`config.mk`:
```
export PLATFORM = ihp-sg13g2
export DESIGN_NAME = datapath
export DESIGN_NICKNAME = d
export VERILOG_FILES = /design/src/rtl/datapath.sv
export SDC_FILE = /design/constraint.sdc
export NUM_CORES = 1
export LEC_CHECK = 0
export ABC_AREA = 1
export BUFFER_PORTS_ARGS = -buffer_cell sg13g2_buf_2
export CORE_ASPECT_RATIO = 1.75
export CORE_UTILIZATION = 40
export DETAILED_ROUTE_END_ITERATION = 10
export PLACE_DENSITY_LB_ADDON = 0.12
export RECOVER_POWER = 50
export SLEW_MARGIN = 20
export SYNTH_ARGS = -nofsm -noshare
export SYNTH_HDL_FRONTEND = slang
export SYNTH_SLANG_ARGS = --single-unit
```
`constraint.sdc`:
```
create_clock -name Clock -period 2.95 [get_ports Clock]
set_input_delay 0.59 -clock Clock [delete_from_list [all_inputs] [get_ports Clock]]
set_output_delay 0.59 -clock Clock [all_outputs]
set_load 0.02 [all_outputs]
```
`src/rtl/datapath.sv`:
```
// datapath: 24 x 32-bit register file sharing one 32-bit bus.
// encIn is a one-hot bus-source select; the lowest set bit in 0..23 wins.
// MDR loads either from memory (Read=1) or from the bus.
// Optional macro DATAPATH_R0_ZERO_EN: bus source 0 reads as constant zero.
module datapath (
  input  logic        Clock,
  input  logic        Clear,
  input  logic [31:0] Mdatain,
  input  logic [31:0] encIn,
  input  logic        Read,
  input  logic        R0in,  input logic R1in,  input logic R2in,  input logic R3in,
  input  logic        R4in,  input logic R5in,  input logic R6in,  input logic R7in,
  input  logic        R8in,  input logic R9in,  input logic R10in, input logic R11in,
  input  logic        R12in, input logic R13in, input logic R14in, input logic R15in,
  input  logic        HIin,
  input  logic        LOin,
  input  logic        ZHIin,
  input  logic        ZLOin,
  input  logic        PCin,
  input  logic        INPORTin,
  input  logic        CSIGNin,
  input  logic        MDRin,
  output logic [31:0] R0,  output logic [31:0] R1,  output logic [31:0] R2,  output logic [31:0] R3,
  output logic [31:0] R4,  output logic [31:0] R5,  output logic [31:0] R6,  output logic [31:0] R7,
  output logic [31:0] R8,  output logic [31:0] R9,  output logic [31:0] R10, output logic [31:0] R11,
  output logic [31:0] R12, output logic [31:0] R13, output logic [31:0] R14, output logic [31:0] R15,
  output logic [31:0] HI,
  output logic [31:0] LO,
  output logic [31:0] ZHI,
  output logic [31:0] ZLO,
  output logic [31:0] PC,
  output logic [31:0] MDR,
  output logic [31:0] INPORT,
  output logic [31:0] CSIGN,
  output logic [31:0] busMuxOut
);

  // Register slot numbering matches the encIn bit positions.
  localparam int NREG    = 24;
  localparam int MDR_IDX = 21;

  logic [31:0] r_regs [NREG];
  logic [23:0] w_en;
  logic [4:0]  w_idx;
  logic        w_valid;

  assign w_en = {CSIGNin, INPORTin, MDRin, PCin, ZLOin, ZHIin, LOin, HIin,
                 R15in, R14in, R13in, R12in, R11in, R10in, R9in, R8in,
                 R7in, R6in, R5in, R4in, R3in, R2in, R1in, R0in};

  // Register file: async clear, otherwise every enabled slot loads the bus
  // (MDR may take memory data instead).
  always_ff @(posedge Clock or negedge Clear) begin
    if (!Clear) begin
      for (int i = 0; i < NREG; i++) r_regs[i] <= 32'h0;
    end else begin
      for (int i = 0; i < NREG; i++) begin
        if (w_en[i]) begin
          if (i == MDR_IDX && Read) r_regs[i] <= Mdatain;
          else                      r_regs[i] <= busMuxOut;
        end
      end
    end
  end

  // Priority encoder: scanning downward lets the lowest set bit overwrite.
  always_comb begin
    w_idx   = 5'd0;
    w_valid = 1'b0;
    for (int i = NREG - 1; i >= 0; i--) begin
      if (encIn[i]) begin
        w_idx   = i[4:0];
        w_valid = 1'b1;
      end
    end
  end

  // Bus multiplexer: zero when no source in 0..23 is selected.
  always_comb begin
    busMuxOut = 32'h0;
    if (w_valid) busMuxOut = r_regs[w_idx];
`ifdef DATAPATH_R0_ZERO_EN
    if (w_valid && w_idx == 5'd0) busMuxOut = 32'h0;
`else
`endif
  end

  assign R0  = r_regs[0];  assign R1  = r_regs[1];  assign R2  = r_regs[2];  assign R3  = r_regs[3];
  assign R4  = r_regs[4];  assign R5  = r_regs[5];  assign R6  = r_regs[6];  assign R7  = r_regs[7];
  assign R8  = r_regs[8];  assign R9  = r_regs[9];  assign R10 = r_regs[10]; assign R11 = r_regs[11];
  assign R12 = r_regs[12]; assign R13 = r_regs[13]; assign R14 = r_regs[14]; assign R15 = r_regs[15];
  assign HI     = r_regs[16];
  assign LO     = r_regs[17];
  assign ZHI    = r_regs[18];
  assign ZLO    = r_regs[19];
  assign PC     = r_regs[20];
  assign MDR    = r_regs[21];
  assign INPORT = r_regs[22];
  assign CSIGN  = r_regs[23];

endmodule

```
==> run_results.csv, run 1 <==
group,metric,value,unit
status,outcome,"finished with violations",
status,violations,"fanout limit, setup timing",
critical_path,critPathKind,"in -> out",
clocking,clkTransAtPathRegs,0.03,ns
final_layout,multi_input_area,31200,um2
pwr,p_comb_frac,0.256,
logic_synthesis,synth-simple-area-share,0.211,
critical_path,start_kind,"input port",
pwr,internal_power,0.0253,W
logic_synthesis,syn_nets,4523,
drt,vias,40433,
pwr,ir_drop,10.0,mV
global_routing,grt_use_total,0.162,
global_routing,grt_max_degree,17,
logic_synthesis,yosys.area.top_type,"dfrbpq_1",
global_routing,first_global_vias,38047,
final_layout,drive_above_1_share,0.330,
sta,fin_ws,-0.596,ns
sta,hold_viol,0,
logic_synthesis,synth_comb_area_leader,"simple AND/OR/NAND/NOR gates",
critical_path,r2r_end,"MDR[26]",
sta,finalMaxSlewViolations,0,
placed_design,pre_cts_slack,-0.954,ns
pwr,switching_power,0.0102,W
hold_path,hp-class,"reg -> reg",
logic_synthesis,ys.flop_type,"dfrbpq_1",
global_routing,grt_antenna_before_repair,1,
drt,drtAntennaViolNets,0,
clocking,cts_hold_buf,0,
critical_path,r2r-start,"R13[26]",
sta,clock_skew,0.0194,ns
hold_path,min-delay-start,"R0[5]",
global_routing,grt_overflow,0,
logic_synthesis,synth.avg_cell_area,17.2,um2
logic_synthesis,syn_area,76300,um2
critical_path,cp.required,2.36,ns
final_layout,final_cell_mix,"nor2_1 (935), buf_1 (897), dfrbpq_1 (768)",
critical_path,cp.arrival,2.96,ns
pwr,p_seq_frac,0.495,
job,drv_cap,0,
drt,drc,0,
clocking,clk_path_buf_depth,3,
final_layout,ff_latch_area,37600,um2
placed_design,dp.cells,5868,
sta,max_freq,0.282,GHz
critical_path,crit_fanout,7,
drt,wl_per_cell,47.8,um
clocking,htreeDepth,4,
sta,drv_fanout,1,
sta,setup_viol,58,
final_layout,syn2layout_area_growth,26.7,%
global_routing,grt_pass1_wl,381000,um
clocking,root_buffer,"buf_16",
drt,drtIter0Drc,3611,
logic_synthesis,synth-xor-area-share,0,
drt,viasPerCell,6.67,
clocking,clk_latency,0.38,ns
drt,dr.pass1.iters,5,
critical_path,slowest_delay,0.32,ns
die,dieArea,224000,um2
die,rows,152,
critical_path,ff2ff_setup_slack,0.64,ns
pwr,pwr_density_cell,367,nW/um2
placed_design,gp_congestion,0.629,
logic_synthesis,netlist_instances,4432,
final_layout,mostFrequentLayoutCell,"nor2_1",
critical_path,crit_top_cell,"nand2_2",
placed_design,dp_hpwl,242000,um
logic_synthesis,yosys-top-cells-area,"dfrbpq_1 (49%), a21oi_2 (12%), nor2_1 (8.9%)",
final_layout,fin_util,0.510,
logic_synthesis,synth_compound_area_frac,0.167,
placed_design,numPortBuffers,882,
clocking,cts_sinks,768,
die,fp.dieW,365,um
logic_synthesis,synth_mux_area_frac,0.0285,
logic_synthesis,ys_warn_count,1,
logic_synthesis,synth_top_area_frac,0.493,
critical_path,crit_slowest_cell,"nand3_1",
critical_path,worst_setup_path_end_kind,"primary output",
sta,finalCritPeriodShare,1.20,
final_layout,num-nets-final,6152,
drt,postRouteWirelength,290000,um
hold_path,holdPathEnd,"R0[5]",
logic_synthesis,yosysSeqAreaShare,0.493,
die,taps,0,
sta,rsz0062_at_grt,"true",
pwr,p_clk_frac,0.248,
sta,period_needed,3.55,ns
clocking,cts_tree,"built",
final_layout,final-instance-count-excl-fill,6060,
die,start_util,0.403,
logic_synthesis,ys_ff_latch,768,
die,io_pins,891,
clocking,numCtsBuffers,113,
logic_synthesis,ys_types,26,
hold_path,hold-path-cell-count,2,
pwr,p_leak,6530,nW
die,die_h,613,um
final_layout,nFillCells,11001,
sta,slew_headroom,0.802,
die,core-area,189000,um2
pwr,p_sw_frac,0.287,
sta,worstMarginPinSlew,0.496,ns
critical_path,reg2regPathDepth,24,
[layout make-up]
class | instances | area share
Antenna cell | 1 | 0.0000563
Clock buffer | 113 | 0.0530
Sequential cell | 768 | 0.389
Multi-Input combinational cell | 3131 | 0.323
Timing Repair Buffer | 1950 | 0.227
Inverter | 97 | 0.00766
[worst max-delay path by stage]
| stage | start | end | slack [ns] |
|---|---|---|---|
| 2_1_floorplan | encIn[22] | busMuxOut[11] | 0.02 |
| 6_report | encIn[22] | busMuxOut[8] | -0.60 |
| 3_5_place_dp | encIn[23] | R0[7] | -0.95 |
| 3_3_place_gp | encIn[23] | MDR[8] | -0.87 |
| 5_1_grt | encIn[22] | busMuxOut[31] | -0.77 |
| 4_1_cts | encIn[22] | busMuxOut[8] | -0.64 |
[cells in the mapped netlist (39+ instances only)]
library cell / instances
a21oi_1: 169
a21oi_2: 608
buf_1: 252
nand2_1: 197
nand2b_1: 274
nand2_2: 106
o21ai_1: 262
nand3_1: 386
buf_2: 39
dfrbpq_1: 768
inv_1: 90
buf_16: 74
nor2_1: 935
buf_8: 60
mux2_1: 120
[what timing repair did]
action / 4_1_cts / 5_1_grt
resized for setup: 302 / 308
setup buffers: 53 / 57
endpoints found under the setup margin: 504 / 660
endpoints found under the hold margin: 0 / 0
pin swaps: 69 / 82
[per-layer routing]
metal,up-vias,track usage,wire (um)
Metal5,-,0.000875,801
Metal4,35,0.0135,19100
Metal3,1682,0.250,126000
Metal2,20146,0.397,144000
Metal1,18570,-,-
[critical path: cells and delay by family]
family | cells | cell delay [ns]
buffers and inverters | 9 | 0.72
and+or+nand+nor | 27 | 1.59
[cells by family (layout without fill, tap and decap cells)]
group | count (synthesis) | count (layout)
flip-flops | 768 | 768
AND/OR/NAND/NOR | 1969 | 1969
multiplexers | 120 | 120
buffers and inverters | 533 | 2160
AO/OA/AOI/OAI | 1042 | 1042
other | 0 | 1
[through the flow]
stage	instance area, um2	TNS [ns]	total power (W)	hold WS, ns
after floorplan	76300	0	0.0218	0.344
after global placement	87000	-392.71	0.0257	0.301
after detailed placement	87000	-427.12	0.0258	0.305
after CTS	94400	-23.04	0.0349	0.282
after global routing	96700	-36.96	0.0365	0.281
final	96700	-20.33	0.0355	0.315
[power groups by stage]
stage                     Combinational (W)  Clock [W]  Sequential (W)
after detailed placement            0.00813          0          0.0176
after global placement              0.00807          0          0.0176
after floorplan                     0.00378          0          0.0180
after CTS                           0.00860    0.00877          0.0176
after global routing                0.00966    0.00912          0.0178
final                               0.00910    0.00881          0.0176
Power figures use the tool's default switching activity.
==> inputs of run 2 (changes only) <==
--- a/config.mk
+++ b/config.mk
@@ -8,7 +8,7 @@
 export ABC_AREA = 1
 export BUFFER_PORTS_ARGS = -buffer_cell sg13g2_buf_2
 export CORE_ASPECT_RATIO = 1.75
-export CORE_UTILIZATION = 40
+export CORE_UTILIZATION = 50
 export DETAILED_ROUTE_END_ITERATION = 10
 export PLACE_DENSITY_LB_ADDON = 0.12
 export RECOVER_POWER = 50
==> run 2 against run 1 <==
Net effect: the flow still finishes with violations (fanout limit, setup timing); via count is 0.40% lower; total power shrank 0.56%; first-iteration DRC count rose by 3.9%; count of clock-buffer cells in the layout stayed put; core utilization grew 13 points; die area decreased by 19%; maximum frequency fell by 1.2%; combinational power is 2% lower; sequential power hardly changed; sequential share of layout area barely moved; global-route usage up 2.3 points; critical endpoint is now busMuxOut[7]; largest cell class unchanged.
==> run_results.csv, run 2 (synthesis gave the netlist of run 1 again) <==
group,metric,value,unit
status,outcome,"finished with violations",
status,violations,"fanout limit, setup timing",
die,io_pins,891,
critical_path,cp_num_buf_inv,7,
critical_path,crit_top_cell,"nand2_2",
final_layout,syn2layout_area_growth,26.6,%
clocking,clk_latency,0.37,ns
drt,wl_per_cell,44.3,um
critical_path,cp.required,2.36,ns
pwr,p_leak,4240,nW
final_layout,design_area,96700,um2
global_routing,grt_antenna_before_repair,5,
final_layout,final_cell_mix,"nor2_1 (935), buf_1 (917), dfrbpq_1 (768)",
final_layout,fin_util,0.638,
hold_path,hold-path-cell-count,2,
die,core-area,152000,um2
critical_path,crit_slowest_cell,"nand3_1",
die,dieArea,182000,um2
clocking,root_buffer,"buf_16",
critical_path,slowest_delay,0.27,ns
die,start_util,0.504,
placed_design,gp_congestion,0.694,
sta,slew_headroom,0.789,
final_layout,num-nets-final,6178,
critical_path,cp.arrival,3.00,ns
sta,max_freq,0.279,GHz
global_routing,first_global_vias,38171,
drt,drc,0,
final_layout,drive_above_1_share,0.333,
placed_design,numPortBuffers,882,
placed_design,pre_cts_slack,-0.929,ns
sta,rsz0062_at_grt,"true",
critical_path,cp-endpoint,"busMuxOut[7]",
critical_path,reg2regPathDepth,13,
global_routing,grt_pass1_wl,361000,um
clocking,cts_tree,"built",
critical_path,ff2ff_setup_slack,1.00,ns
global_routing,grt_max_degree,17,
sta,hold_viol,0,
critical_path,crit_family,"simple AND/OR/NAND/NOR gates",
sta,setup_viol,282,
clocking,htreeDepth,4,
clocking,cts_sinks,768,
critical_path,worst_setup_path_end_kind,"primary output",
critical_path,crit_cells,34,
drt,dr.pass1.iters,5,
sta,fin_ws,-0.638,ns
drt,postRouteWirelength,270000,um
global_routing,grt_overflow,0,
sta,whs,0.312,ns
sta,drv_fanout,1,
pwr,ir_drop,10.9,mV
clocking,clkTransAtPathRegs,0.03,ns
drt,drtAntennaViolNets,0,
placed_design,dp_hpwl,223000,um
drt,viasPerCell,6.62,
sta,finalCritPeriodShare,1.22,
sta,worstMarginPinSlew,0.530,ns
drt,drtIter0Drc,3753,
critical_path,critPathKind,"in -> out",
job,drv_cap,0,
final_layout,antenna_cells,0,
sta,finalMaxSlewViolations,0,
hold_path,hp-class,"reg -> reg",
final_layout,mostFrequentLayoutCell,"nor2_1",
critical_path,crit_path_start,"encIn[22]",
placed_design,place_area,86900,um2
sta,period_needed,3.59,ns
critical_path,start_kind,"input port",
sta,clock_skew,0.0164,ns
die,rows,136,
drt,vias,40271,
die,die_h,552,um
die,fp.dieW,330,um
die,taps,0,
critical_path,crit_fanout,7,
clocking,numCtsBuffers,113,
global_routing,grt_use_total,0.185,
clocking,clk_path_buf_depth,3,
pwr,pwr_density_cell,365,nW/um2
final_layout,nFillCells,7650,
critical_path,r2r-start,"R5[7]",
critical_path,r2r_end,"HI[7]",
==> run 2: timing repair <==
item	CTS	global route
resized for setup	291	305
gates cloned	0	0
hold buffers	0	0
setup buffers	42	78
pin swaps	75	65
endpoints found under the setup margin	493	719
==> run 2: worst min path at each step <==
stage | slack [ns] | end | from
5_1_grt | 0.30 | R12[27] | R12in
6_report | 0.31 | R0[19] | R0[19]
4_1_cts | 0.29 | R0[17] | R0in
3_3_place_gp | 0.30 | R1[28] | R1[28]
2_1_floorplan | 0.34 | MDR[26] | MDR[26]
3_5_place_dp | 0.30 | R1[28] | R1[28]
==> run 2: metal layers <==
layer / vias to the layer above / wire length (um) / global-route usage / part of all wire
Metal5: - / 504 / 0 / 0.0019
Metal4: 55 / 20000 / 0.0205 / 0.074
Metal3: 1801 / 124000 / 0.304 / 0.46
Metal2: 19798 / 125000 / 0.427 / 0.46
Metal1: 18617 / - / - / -
==> run 2: worst min-delay path: cells and delay by family, from the launching register on <==
family	cells	cell delay, ns
AOI/OAI and AO/OA	1	0.03
and+or+nand+nor	1	0.06
DFF	1	0.18
==> run 2: where the power goes <==
part / switching (W) / internal [W] / total [W]
clock network: 0.00319 / 0.00556 / 0.00876
logic: 0.00533 / 0.00363 / 0.00895
registers: 0.00149 / 0.0161 / 0.0176
==> run 2: per-stage QoR <==
| stage | TNS, ns | power [W] | std cells |
|---|---|---|---|
| floorplan | 0 | 0.0218 | 4432 |
| global placement | -420.79 | 0.0254 | 5879 |
| detailed placement | -392.91 | 0.0255 | 5884 |
| CTS | -18.96 | 0.0345 | 6021 |
| global route | -72.81 | 0.0363 | 6085 |
| finish | -28.88 | 0.0353 | 6085 |
==> run 2: final cells by class <==
cell class	count	area (um2)	share of cell area
sequential	768	37600	0.389
multi-input combinational	3131	31300	0.324
inverter	97	684	0.00708
clock buffer	113	5130	0.0530
timing repair buffer	1976	21900	0.227
